File: config.mk
export PLATFORM = ihp-sg13g2
export DESIGN_NAME = traffic_light_monitor
export DESIGN_NICKNAME = d
export VERILOG_FILES = /design/src/rtl/traffic_light_monitor.sv
export SDC_FILE = /design/constraint.sdc
export NUM_CORES = 1
export LEC_CHECK = 0
export ABC_AREA = 0
export BUFFER_PORTS_ARGS = -buffer_cell sg13g2_buf_2
export CAP_MARGIN = 20
export CORE_ASPECT_RATIO = 1.5
export CORE_UTILIZATION = 50
export DETAILED_ROUTE_END_ITERATION = 12
export PLACE_DENSITY = 0.74
export SLEW_MARGIN = 20
export SYNTH_ARGS = -nofsm -noshare
export SYNTH_HDL_FRONTEND = slang
export SYNTH_SLANG_ARGS = --single-unit
export TNS_END_PERCENT = 30
File: constraint.sdc
create_clock -name clk -period 1.54 [get_ports clk]
set_input_delay 0.231 -clock clk [delete_from_list [all_inputs] [get_ports clk]]
set_output_delay 0.231 -clock clk [all_outputs]
set_load 0.01 [all_outputs]
File: src/rtl/traffic_light_monitor.sv
// Passive checker for the two-approach signal-head bus.
// Decodes NS/EW codes to a phase and latches the first rule violation.
module traffic_light_monitor #(
  parameter int MIN_GREEN  = 1,
  parameter int MIN_YELLOW = 1,
  parameter int MAX_DWELL  = 16,
  parameter int CNT_W      = 8
) (
  input  logic             clk,
  input  logic             rst,
  input  logic [1:0]       ns_light,
  input  logic [1:0]       ew_light,
  input  logic             clear,
  output logic [1:0]       phase,
  output logic             phase_valid,
  output logic             fault,
  output logic [2:0]       fault_code,
  output logic [CNT_W-1:0] dwell,
  output logic [15:0]      cycle_count
);

  localparam logic [CNT_W-1:0] MING = CNT_W'(MIN_GREEN);
  localparam logic [CNT_W-1:0] MINY = CNT_W'(MIN_YELLOW);
  localparam logic [CNT_W-1:0] MAXD = CNT_W'(MAX_DWELL);

  typedef enum logic [1:0] {
    IDLE,
    TRACK,
    FLT
  } state_t;

  state_t           state, state_n;
  logic [1:0]       s_ns, s_ew;
  logic             primed;
  logic [1:0]       phase_n;
  logic             pv_n, fault_n;
  logic [2:0]       code_n;
  logic [CNT_W-1:0] dwell_n;
  logic [15:0]      cc_n;

  logic             ok;
  logic [1:0]       ph;
  logic [2:0]       bad;
  logic [CNT_W-1:0] min_d;
  logic             stall;

  always_comb begin
    ok = 1'b1;
    ph = 2'd0;
    unique case ({s_ns, s_ew})
      4'b1000: ph = 2'd0;
      4'b0100: ph = 2'd1;
      4'b0010: ph = 2'd2;
      4'b0001: ph = 2'd3;
      default: ok = 1'b0;
    endcase
  end

  // Both heads showing a non-red aspect outranks an illegal code.
  assign bad   = (s_ns != 2'b00 && s_ew != 2'b00) ? 3'd1 : 3'd2;
  assign min_d = phase[0] ? MINY : MING;
  assign stall = (MAX_DWELL != 0) && (dwell >= MAXD);

  always_comb begin
    state_n = state;
    phase_n = phase;
    pv_n    = phase_valid;
    fault_n = fault;
    code_n  = fault_code;
    dwell_n = dwell;
    cc_n    = cycle_count;
    unique case (state)
      IDLE: begin
        if (primed) begin
          if (!ok) begin
            state_n = FLT;
            fault_n = 1'b1;
            code_n  = bad;
            pv_n    = 1'b0;
          end else if (ph == 2'd0) begin
            state_n = TRACK;
            phase_n = 2'd0;
            dwell_n = {{(CNT_W-1){1'b0}}, 1'b1};
            pv_n    = 1'b1;
          end
        end
      end
      TRACK: begin
        if (!ok) begin
          state_n = FLT;
          fault_n = 1'b1;
          code_n  = bad;
          pv_n    = 1'b0;
        end else if (ph == phase) begin
          if (stall) begin
            state_n = FLT;
            fault_n = 1'b1;
            code_n  = 3'd5;
            pv_n    = 1'b0;
          end else if (!(&dwell)) begin
            dwell_n = dwell + 1'b1;
          end
        end else if (ph == phase + 2'd1) begin
          if (dwell < min_d) begin
            state_n = FLT;
            fault_n = 1'b1;
            code_n  = 3'd4;
            pv_n    = 1'b0;
          end else begin
            phase_n = ph;
            dwell_n = {{(CNT_W-1){1'b0}}, 1'b1};
            if (phase == 2'd3) cc_n = cycle_count + 16'd1;
          end
        end else begin
          state_n = FLT;
          fault_n = 1'b1;
          code_n  = 3'd3;
          pv_n    = 1'b0;
        end
      end
      FLT: begin
        if (clear) begin
          state_n = IDLE;
          fault_n = 1'b0;
          code_n  = 3'd0;
          dwell_n = '0;
        end
      end
      default: state_n = IDLE;
    endcase
  end

  always_ff @(posedge clk or posedge rst) begin
    if (rst) begin
      state       <= IDLE;
      s_ns        <= 2'b00;
      s_ew        <= 2'b00;
      primed      <= 1'b0;
      phase       <= 2'd0;
      phase_valid <= 1'b0;
      fault       <= 1'b0;
      fault_code  <= 3'd0;
      dwell       <= '0;
      cycle_count <= 16'd0;
    end else begin
      state       <= state_n;
      s_ns        <= ns_light;
      s_ew        <= ew_light;
      primed      <= 1'b1;
      phase       <= phase_n;
      phase_valid <= pv_n;
      fault       <= fault_n;
      fault_code  <= code_n;
      dwell       <= dwell_n;
      cycle_count <= cc_n;
    end
  end

endmodule
File: ihp-sg13g2_excerpts/config.mk
# Excerpt of ihp-sg13g2/config.mk
# The design's config.mk overrides what is set with ?=.
export DONT_USE_CELLS += \
sg13g2_lgcp_1 \
sg13g2_sighold \
sg13g2_slgcp_1 \
sg13g2_dfrbp_2
export IO_PLACER_V ?= Metal2
export IO_PLACER_H ?= Metal3
export CORE_MARGIN ?= 17.5
export PLACE_DENSITY ?= 0.65
export MIN_ROUTING_LAYER    ?= Metal2
export MAX_ROUTING_LAYER    ?= Metal5
File: ihp-sg13g2_excerpts/tech.lef
# Excerpt of ihp-sg13g2/lef/sg13g2_tech.lef
LAYER Metal2
  TYPE ROUTING ;
  DIRECTION VERTICAL ;
  PITCH 0.48 ;
  WIDTH 0.20 ;
END Metal2
LAYER Metal3
  TYPE ROUTING ;
  DIRECTION HORIZONTAL ;
  PITCH 0.42 ;
  WIDTH 0.20 ;
END Metal3
LAYER Metal4
  TYPE ROUTING ;
  DIRECTION VERTICAL ;
  PITCH 0.48 ;
  WIDTH 0.20 ;
END Metal4
LAYER Metal5
  TYPE ROUTING ;
  DIRECTION HORIZONTAL ;
  PITCH 0.42 ;
  WIDTH 0.20 ;
END Metal5
# Excerpt of ihp-sg13g2/lef/sg13g2_stdcell.lef
SITE CoreSite
  CLASS CORE ;
  SIZE 0.48 BY 3.78 ;
END CoreSite
File: ihp-sg13g2_excerpts/setRC.tcl
# Excerpt of ihp-sg13g2/setRC.tcl
# kohm/um and pF/um, for estimates until the routed wires are extracted.
set_layer_rc -layer Metal2 -resistance 2.53519E-03 -capacitance 1.69121E-04
set_layer_rc -layer Metal3 -resistance 1.54329E-03 -capacitance 1.82832E-04
set_layer_rc -layer Metal4 -resistance 6.31424E-04 -capacitance 1.66454E-04
set_layer_rc -layer Metal5 -resistance 6.84051E-04 -capacitance 8.57431E-05
set_wire_rc -signal -resistance 2.07259E-03 -capacitance 1.73072E-04
set_wire_rc -clock -resistance 2.48603E-03 -capacitance 1.44812E-04
File: ihp-sg13g2_excerpts/cells.lib
/* An excerpt, not the whole library; the values are those that the flow read. Cells: for some kinds
   of gate, the type with the most total area after synthesis. It also covers part of the worst
   setup path after synthesis. Delay tables are given for some arcs of that path, cut to the rows
   and columns near its slews and loads. Of an arc's conditions, only those that set its delay on
   the path are kept. Other cells, attributes and tables are omitted. */
/* ihp-sg13g2/lib/sg13g2_stdcell_typ_1p20V_25C.lib */
library (sg13g2_stdcell_typ_1p20V_25C) {
  delay_model : table_lookup;
  capacitive_load_unit (1,pf);
  leakage_power_unit : "1pW";
  time_unit : "1ns";
  voltage_unit : "1V";
  nom_temperature : 25;
  nom_voltage : 1.2;
  operating_conditions (sg13g2_stdcell_typ_1p20V_25C) {
    process : 1;
    temperature : 25;
    voltage : 1.2;
  }
  lu_table_template (TIMING_DELAY_7x7ds1) {
    variable_1 : input_net_transition;
    variable_2 : total_output_net_capacitance;
  }
  cell (sg13g2_a221oi_1) {
    area : 14.5152;
    pin (Y) {
      direction : "output";
      function : "!((A1*A2)+(B1*B2)+C1)";
      max_capacitance : 0.3;
      timing () {
        related_pin : "B2";
        timing_sense : negative_unate;
        timing_type : combinational;
        when : "(A1 * !A2 * B1 * !C1)";
        cell_rise (TIMING_DELAY_7x7ds1) {
          index_1 ("0.0186, 0.0966, 0.174");
          index_2 ("0.001, 0.0234");
          values ( \
            "0.107336, 0.3069", \
            "0.136267, 0.33759", \
            "0.157489, 0.364341" \
          );
        }
      }
    }
    pin (A1) {
      direction : "input";
      capacitance : 0.00296655;
    }
    pin (A2) {
      direction : "input";
      capacitance : 0.00300247;
    }
    pin (B1) {
      direction : "input";
      capacitance : 0.00292453;
    }
    pin (B2) {
      direction : "input";
      capacitance : 0.00302059;
    }
    pin (C1) {
      direction : "input";
      capacitance : 0.0028559;
    }
  }
  cell (sg13g2_and2_1) {
    area : 9.072;
    pin (X) {
      direction : "output";
      function : "(A*B)";
      max_capacitance : 0.3;
      timing () {
        related_pin : "B";
        timing_sense : positive_unate;
        timing_type : combinational;
        cell_rise (TIMING_DELAY_7x7ds1) {
          index_1 ("0.174, 0.3294, 0.6408");
          index_2 ("0.001, 0.0234, 0.039");
          values ( \
            "0.12286, 0.19369, 0.237393", \
            "0.153264, 0.226618, 0.270243", \
            "0.194895, 0.275986, 0.319144" \
          );
        }
      }
    }
    pin (A) {
      direction : "input";
      capacitance : 0.00254256;
    }
    pin (B) {
      direction : "input";
      capacitance : 0.00253612;
    }
  }
  cell (sg13g2_buf_16) {
    area : 45.36;
    pin (X) {
      direction : "output";
      function : "A";
      max_capacitance : 4.8;
      timing () {
        related_pin : "A";
        timing_sense : positive_unate;
        timing_type : combinational;
        cell_rise (TIMING_DELAY_7x7ds1) {
          index_1 ("0.0186, 0.0966");
          index_2 ("0.001, 0.3744, 0.624");
          values ( \
            "0.0559696, 0.129942, 0.174003", \
            "0.09361, 0.168776, 0.212744" \
          );
        }
      }
    }
    pin (A) {
      direction : "input";
      capacitance : 0.0170499;
    }
  }
  cell (sg13g2_dfrbpq_1) {
    area : 48.9888;
    cell_leakage_power : 510.516;
    pin (Q) {
      direction : "output";
      function : "IQ";
      max_capacitance : 0.3;
      timing () {
        related_pin : "CLK";
        timing_sense : non_unate;
        timing_type : rising_edge;
        cell_rise (TIMING_DELAY_7x7ds1) {
          index_1 ("0.0186, 0.0966");
          index_2 ("0.001, 0.0234");
          values ( \
            "0.156312, 0.221556", \
            "0.193883, 0.259702" \
          );
        }
      }
    }
    pin (CLK) {
      direction : "input";
      capacitance : 0.00276968;
    }
    pin (D) {
      direction : "input";
      capacitance : 0.00141962;
    }
    pin (RESET_B) {
      direction : "input";
      capacitance : 0.00508666;
    }
    ff (IQ,IQN) {
      clear : "RESET_B'";
      clocked_on : "CLK";
      next_state : "D";
    }
  }
  cell (sg13g2_nand2_1) {
    area : 7.2576;
    cell_leakage_power : 81.2456;
    pin (Y) {
      direction : "output";
      function : "!(A*B)";
      max_capacitance : 0.3;
    }
    pin (A) {
      direction : "input";
      capacitance : 0.00288593;
    }
    pin (B) {
      direction : "input";
      capacitance : 0.00297812;
    }
  }
  cell (sg13g2_nand3b_1) {
    area : 12.7008;
    pin (Y) {
      direction : "output";
      function : "!(!A_N*B*C)";
      max_capacitance : 0.3;
      timing () {
        related_pin : "C";
        timing_sense : negative_unate;
        timing_type : combinational;
        cell_fall (TIMING_DELAY_7x7ds1) {
          index_1 ("0.0186, 0.0966, 0.174");
          index_2 ("0.001, 0.0234");
          values ( \
            "0.0602347, 0.196311", \
            "0.0852217, 0.226951", \
            "0.10193, 0.253028" \
          );
        }
      }
    }
    pin (A_N) {
      direction : "input";
      capacitance : 0.00222256;
    }
    pin (B) {
      direction : "input";
      capacitance : 0.00297309;
    }
    pin (C) {
      direction : "input";
      capacitance : 0.00298984;
    }
  }
  cell (sg13g2_nor3_2) {
    area : 16.3296;
    pin (Y) {
      direction : "output";
      function : "!(A+B+C)";
      max_capacitance : 0.6;
      timing () {
        related_pin : "C";
        timing_sense : negative_unate;
        timing_type : combinational;
        cell_rise (TIMING_DELAY_7x7ds1) {
          index_1 ("0.174, 0.3294");
          index_2 ("0.001, 0.0468");
          values ( \
            "0.0837911, 0.313448", \
            "0.103388, 0.372808" \
          );
        }
      }
    }
    pin (A) {
      direction : "input";
      capacitance : 0.00575969;
    }
    pin (B) {
      direction : "input";
      capacitance : 0.0057518;
    }
    pin (C) {
      direction : "input";
      capacitance : 0.00557185;
    }
  }
  cell (sg13g2_xnor2_1) {
    area : 14.5152;
    cell_leakage_power : 194.767;
    pin (Y) {
      direction : "output";
      function : "!(A^B)";
      max_capacitance : 0.3;
    }
    pin (A) {
      direction : "input";
      capacitance : 0.00562179;
    }
    pin (B) {
      direction : "input";
      capacitance : 0.00508831;
    }
  }
  cell (sg13g2_xor2_1) {
    area : 14.5152;
    pin (X) {
      direction : "output";
      function : "(A^B)";
      max_capacitance : 0.3;
      timing () {
        related_pin : "B";
        timing_sense : positive_unate;
        timing_type : combinational;
        when : "!A";
        cell_rise (TIMING_DELAY_7x7ds1) {
          index_1 ("0.0186, 0.0966");
          index_2 ("0.001, 0.0234, 0.039");
          values ( \
            "0.0748588, 0.203347, 0.292217", \
            "0.106176, 0.236836, 0.326459" \
          );
        }
      }
    }
    pin (A) {
      direction : "input";
      capacitance : 0.00574527;
    }
    pin (B) {
      direction : "input";
      capacitance : 0.00513561;
    }
  }
}
# After elaboration in Yosys (flattened, before gate mapping)
# Cells that the tools add are included.
[word_totals]
regBits = 38
input_bits = 7
out_inout_bits = 31
[classes]
n_reduce_logical = 15
mux = 59
n_bitwise = 2
magnitude_cmp = 2
n_eq_ne = 25
addsub = 3
[op_table]
columns = ["op", "count"]
rows = [
  ["8-bit 2-to-1 mux", 10],
  ["2-bit 2-to-1 mux", 17],
  ["3-bit 2-to-1 mux", 8],
  ["8-bit one-hot mux with 3 select lines", 1],
  ["2-bit inequality test (second input constant)", 9],
  ["1-bit 2-to-1 mux", 17],
  ["16-bit by 1-bit adder with 16-bit output (second input constant)", 1],
  ["8-bit AND reduction", 2],
  ["3-bit inequality test (second input constant)", 5],
  ["2-bit one-hot mux with 3 select lines", 2],
  ["6-bit AND reduction", 2],
  ["10-bit AND reduction", 1],
  ["5-bit AND reduction", 2],
  ["3-bit one-hot mux with 3 select lines", 1],
  ["8-bit by 1-bit adder with 8-bit output (second input constant)", 1],
  ["8-bit by 5-bit >= comparator with 1-bit output (second input constant)", 1],
  ["8-bit by 1-bit < comparator with 1-bit output (second input constant)", 1],
  ["2-bit nonzero test", 3],
  ["5-bit inequality test (second input constant)", 1],
  ["2-bit == test", 2],
  ["2-bit == test (second input constant)", 2],
  ["4-bit by 1-bit == test with 1-bit output (second input constant)", 1],
  ["4-bit by 2-bit == test with 1-bit output (second input constant)", 1],
  ["4-bit by 3-bit == test with 1-bit output (second input constant)", 1],
  ["other kinds (12)", 14],
]

# Logic depth before layout (Yosys ltp)
[depth]
word_depth = 7
ltp_mapped = 9
depth_no_buf = 7

# Least setup slack after synthesis
# No wires, ideal clock.
[synth_path]
kind = "register to register"
start = "register s_ew[1]"
end = "register cycle_count[10]"
setup_time_ns = 0.127
slack_ns = 0.140
period_less_slack_ns = 1.400
arrival_time_ns = 1.273
path_buffers = 1
path_stages_with_launch = 9
t_required_ns = 1.413
cell_sequence = "dfrbpq_1 buf_16 xor2_1 nand2b_1 a221oi_1 and2_1 nand3b_1 nor3_2 xnor2_1"
[synth_between]
elab_chain_cells = 5
word_cells_on_any_way = 11
[synth_rtl]
columns = ["element", "line_no", "rtl"]
rows = [
  ["start, declared", "33", "logic [1:0] s_ns, s_ew;"],
  ["start signal, assigned", "148", "s_ew <= ew_light;"],
  ["4-bit by 1-bit == test with 1-bit output, or another cell as far along", "50", "unique case ({s_ns, s_ew})"],
  ["2-bit one-hot mux with 3 select lines", "50", ""],
  ["2-bit == test", "94", "end else if (ph == phase) begin"],
  ["1-bit NOT (no line)", "-", ""],
  ["6-bit AND reduction (no line) *", "-", ""],
  ["end signal, assigned", "155", "cycle_count <= cc_n;"],
  ["end, declared", "19", "output logic [15:0] cycle_count"],
]
# Mark *: on every way between the ends. The rest lies on a longest branch, timed or not.
# A chain may end at the register's enable or synchronous reset.

# Worst setup path after layout
[layout_path]
start = "register s_ns[0]"
end = "register fault_code[0]"
[layout_between]
elab_chain_cells = 7
word_cells_on_any_way = 22
[layout_rtl]
columns = ["element", "line_no", "rtl"]
rows = [
  ["start, declared", "33", ""],
  ["start signal, assigned", "147", "s_ns <= ns_light;"],
  ["4-bit by 1-bit == test with 1-bit output, or another cell as far along", "50", ""],
  ["2-bit one-hot mux with 3 select lines", "50", ""],
  ["2-bit == test", "103", "end else if (ph == phase + 2'd1) begin"],
  ["3-bit 2-to-1 mux", "103", ""],
  ["3-bit 2-to-1 mux", "94", ""],
  ["3-bit 2-to-1 mux", "89", "if (!ok) begin"],
  ["3-bit one-hot mux with 3 select lines", "72", "unique case (state)"],
  ["end signal, assigned", "153", "fault_code <= code_n;"],
  ["end, declared", "17", "output logic [2:0] fault_code,"],
]
# Several ways; a longest one is shown, not always the timed one. The select of a mux whose other input is x is not followed.

# Use of the excerpt's cells after synthesis
[synth_cell_usage]
columns = ["lib_cell", "count", "total_area_um2"]
rows = [
  ["dfrbpq_1", 38, 1861.6],
  ["xnor2_1", 15, 217.7],
  ["nand2_1", 21, 152.4],
  ["buf_16", 2, 90.7],
  ["and2_1", 6, 54.4],
  ["a221oi_1", 3, 43.5],
  ["xor2_1", 3, 43.5],
  ["nand3b_1", 3, 38.1],
  ["nor3_2", 1, 16.3],
  ["other types (22)", 127, 1201.1],
  ["total", 219, 3719.4],
]

# Worst setup path after synthesis, arc by arc
# No wires, ideal clock.
[synth_path_start]
kind = "register to register"
launch_clk_at_ns = 0.0000
[synth_arcs]
columns = ["lib_cell", "pins", "edge_in_out", "input_slew_ns", "fanout", "output_load_pF", "cell_delay_ns", "t_out_ns"]
rows = [
  ["dfrbpq_1", "CLK to Q", "rise to rise", 0.0000, 1, 0.0173, 0.1948, 0.1948],
  ["buf_16", "A to X", "rise to rise", 0.0798, 10, 0.0333, 0.0920, 0.2868],
  ["xor2_1", "B to X", "rise to rise", 0.0251, 3, 0.0089, 0.1227, 0.4095],
  ["nand2b_1", "B to Y", "rise to fall", 0.1011, 1, 0.0030, 0.0714, 0.4809],
  ["a221oi_1", "B2 to Y", "fall to rise", 0.0407, 6, 0.0172, 0.2602, 0.7412],
  ["and2_1", "B to X", "rise to rise", 0.2808, 1, 0.0031, 0.1506, 0.8918],
  ["nand3b_1", "C to Y", "rise to fall", 0.0339, 5, 0.0190, 0.1754, 1.0671],
  ["nor3_2", "C to Y", "fall to rise", 0.1818, 1, 0.0051, 0.1056, 1.1727],
  ["xnor2_1", "B to Y", "rise to rise", 0.0930, 1, 0.0014, 0.1001, 1.2728],
]
[synth_capture]
arrival_time_ns = 1.2728
t_required_ns = 1.4129
slack_ns = 0.1401

==> results.cfg <==
[outcome]
outcome = finished clean

[timing]
rsz0062_at_grt = true
worstMarginPinSlew_ps = 232.1
setup_viol = 0
fin_crit_sh = 0.9277
skew_ps = 4.560
timing.setup.tns_ps = 0
drv_slew = 0
drv_fanout = 0
slew_headroom = 0.9074
max_freq_ghz = 0.7000
fin_crit_ps = 1429
hold_viol_final = 0

[critical_path]
max_stage_delay_ps = 230
cpMostUsedCell = a21oi_1
path_max_fanout = 7
critPathKind = reg -> reg
start_kind = register
cp-end-kind = register
worst_path_max_delay_cell = dfrbpq_1
crit_chain = buf_2, mux2_2, a21oi_1, a21o_1, a21oi_1, a21oi_2, mux2_1
worstPathArrival_ps = 1530
reg2reg_slack_ps = 110
cp.required_ps = 1640

[synth]
synth_top_area_frac = 0.5005
synth_cell_type_count = 31
synthFlopType = dfrbpq_1
synth_comb_area_leader = simple AND/OR/NAND/NOR gates
synthSimpleGateAreaFrac = 0.2346
synth_mux_area_frac = 0.02000
synth_xor_area_frac = 0.07025
synth_top_area_cell = dfrbpq_1
syn_area_per_cell_um2 = 16.98
syn-num-nets = 226
yosys_warnings = 1
netlist_instances = 219
ys_top_cells_by_area = dfrbpq_1 50%, xnor2_1 5.9%, nand2_1 4.1%
ys_seq_elements = 38
synth_compound_area_frac = 0.1185
ys_seq_area_frac = 0.5005
syn_area_mm2 = 0.003720

[clock_tree]
cts_root_buf = buf_4
clock_latency_ps = 220
cts_buffer_depth = 2
numCtsBuffers = 9
ctsHoldBuffers = 0
clkSlewWorstSetupHoldPaths_ps = 40
h-tree-depth = 3
cts_tree = built
cts.sinks = 38

[final_layout]
final_layout_size_suffix_gt1_frac = 0.2203
n_antenna_cell = 0
layout.nets = 293
area.growth.synth_to_final_pct = 15.22
final_common_cell = buf_2
fillerInstances = 404
layout_common_cells = 43 x buf_2, 35 x dfrbpq_1, 20 x nand2_1, 18 x nor2_1, 18 x buf_1

[pwr]
powerDensity_mw_per_mm2 = 495.1
swShare = 0.1769
pwr-share-comb = 0.113
p_int_w = 0.001746
power_switching_w = 0.0003754
power_w = 0.002122
power_frac_clock = 0.199
p_seq_frac = 0.688
ir_drop_v = 0.003325
leakage_nw = 196.1

[detailed_routing]
drtIter0Drc = 123
viasPerCell = 5.944
drc = 0
wirelength_mm = 6.184
num_vias = 1700
wl_per_cell_um = 21.62
wl_metal4_um = 243
routed-wl-metal3_mm = 2.269
dr.pass1.iters = 4
drt-metal2-wl_mm = 3.670
ant_nets = 0

[floorplanning]
die_h_um = 140.6
dieArea_mm2 = 0.01483
start_util = 0.5200
rows = 27
die_x_um = 105.4
num_tap_cells = 0
ioPinCount = 38
core-area_mm2 = 0.007152

[global_route]
grt_util_all_layers = 0.06143
antenna_found_initial = 0
grt_pass1_vias = 1627
grt_pass1_wl_mm = 9.892
grt-ovfl-total = 0
grt_start_max_net_pins = 9

[worst_hold_path]
hold_class = in -> reg

[job]
cap_violations = 0

[place]
gp_congestion = 0.4558
portBuffers = 37
place_hpwl_mm = 4.887
-- worst max-delay path, delay by kind of cell (launching register included) --
kind | cells | cell delay [ps]
DFF | 1 | 230
buffers and inverters | 1 | 150
muxes | 2 | 390
AOI/OAI and AO/OA | 4 | 540
-- power groups by stage --
stage	logic (W)	registers, W	clock network, W
after global routing	0.000268	0.00147	0.000482
after CTS	0.000239	0.00146	0.000440
after detailed placement	0.000237	0.00147	0
after floorplan	0.000155	0.00147	0
after global placement	0.000233	0.00147	0
final	0.000239	0.00146	0.000423
-- flip-flops by register name, indices dropped and copies added (netlist names), 2 cells and up --
| signal | flops |
|---|---|
| phase | 2 |
| s_ns | 2 |
| s_ew | 2 |
| dwell | 8 |
| cycle_count | 16 |
| fault_code | 3 |
| state | 2 |
-- synthesized netlist by cell type (all sizes together), types with 3 or more instances --
cell and n:
nand3b 3, and2 6, nor3 5, inv 12, nand2b 6, nand2 21
a21o 11, o21ai 13, nor4 5, nor2 20, a21oi 13, mux2 4
xnor2 15, buf 6, nand4 6, a221oi 3, xor2 3, nor2b 8
dfrbpq 38, or2 4, nand3 11
-- through the flow --
| step | hold slack (ps) | util | area [um^2] | worst slack [ps] | cells |
|---|---|---|---|---|---|
| finish | 97.88 | 0.5992 | 4286 | 111.3 | 286 |
| global route | 66.20 | 0.5992 | 4286 | -11.22 | 286 |
| CTS | 85.61 | 0.5901 | 4220 | 29.78 | 282 |
| detailed placement | 280.3 | 0.5703 | 4079 | 30.61 | 271 |
| global placement | 268.5 | 0.5703 | 4079 | 93.11 | 271 |
| floorplan | 263.2 | - | 3720 | 140.1 | 219 |
-- per-layer routing --
layer / vias up / global-route usage / share of wire
Metal5: - / 0 / 0
Metal4: 0 / 0.001614 / 0.039
Metal3: 45 / 0.07752 / 0.37
Metal2: 736 / 0.1785 / 0.59
Metal1: 919 / - / -
-- cells by family (layout without fill, tap and decap cells) --
logic type / Yosys count / in the layout
xor gates and xnor gates: 18 / 18
buffers and inverters: 18 / 85
and+or+nand+nor: 98 / 98
AOI/OAI and AO/OA: 42 / 42
muxes: 4 / 4
other: 1 / 1
DFF: 38 / 38
-- final timing paths --
kind | from | end | cells past startpoint
worst max-delay path | s_ns[0]$_DFF_PP0_ | fault_code[0]$_DFFE_PP0P_ | 7
worst min-delay path | ew_light[0] | s_ew[0]$_DFF_PP0_ | 1
worst max register to register | s_ns[0]$_DFF_PP0_ | fault_code[0]$_DFFE_PP0P_ | 7
worst min register to register | cycle_count[15]$_DFFE_PP0P_ | cycle_count[15]$_DFFE_PP0P_ | 1
max in group asynchronous | rst | cycle_count[14]$_DFFE_PP0P_ | 4
min in group asynchronous | rst | state[0]$_DFFE_PP0P_ | 2
-- repair_timing --
| action | in CTS | in global routing |
|---|---|---|
| endpoints found under the hold margin | 0 | 0 |
| endpoints found under the setup margin | 0 | 23 |
| resized for setup | 0 | 8 |
| setup buffers | 0 | 4 |
-- layout make-up --
cell class / instances / area [um^2] / share of cell area
flip-flops and latches: 38 / 1867 / 0.4356
multi-input cells: 162 / 1669 / 0.3895
repair buffers: 62 / 535.2 / 0.1249
clock buffers: 9 / 130.6 / 0.03048
inverters: 12 / 65.32 / 0.01524
clock inverters: 2 / 10.89 / 0.002540
tie cells: 1 / 7.258 / 0.001693
Note: power is estimated with default switching activity, not from simulation.
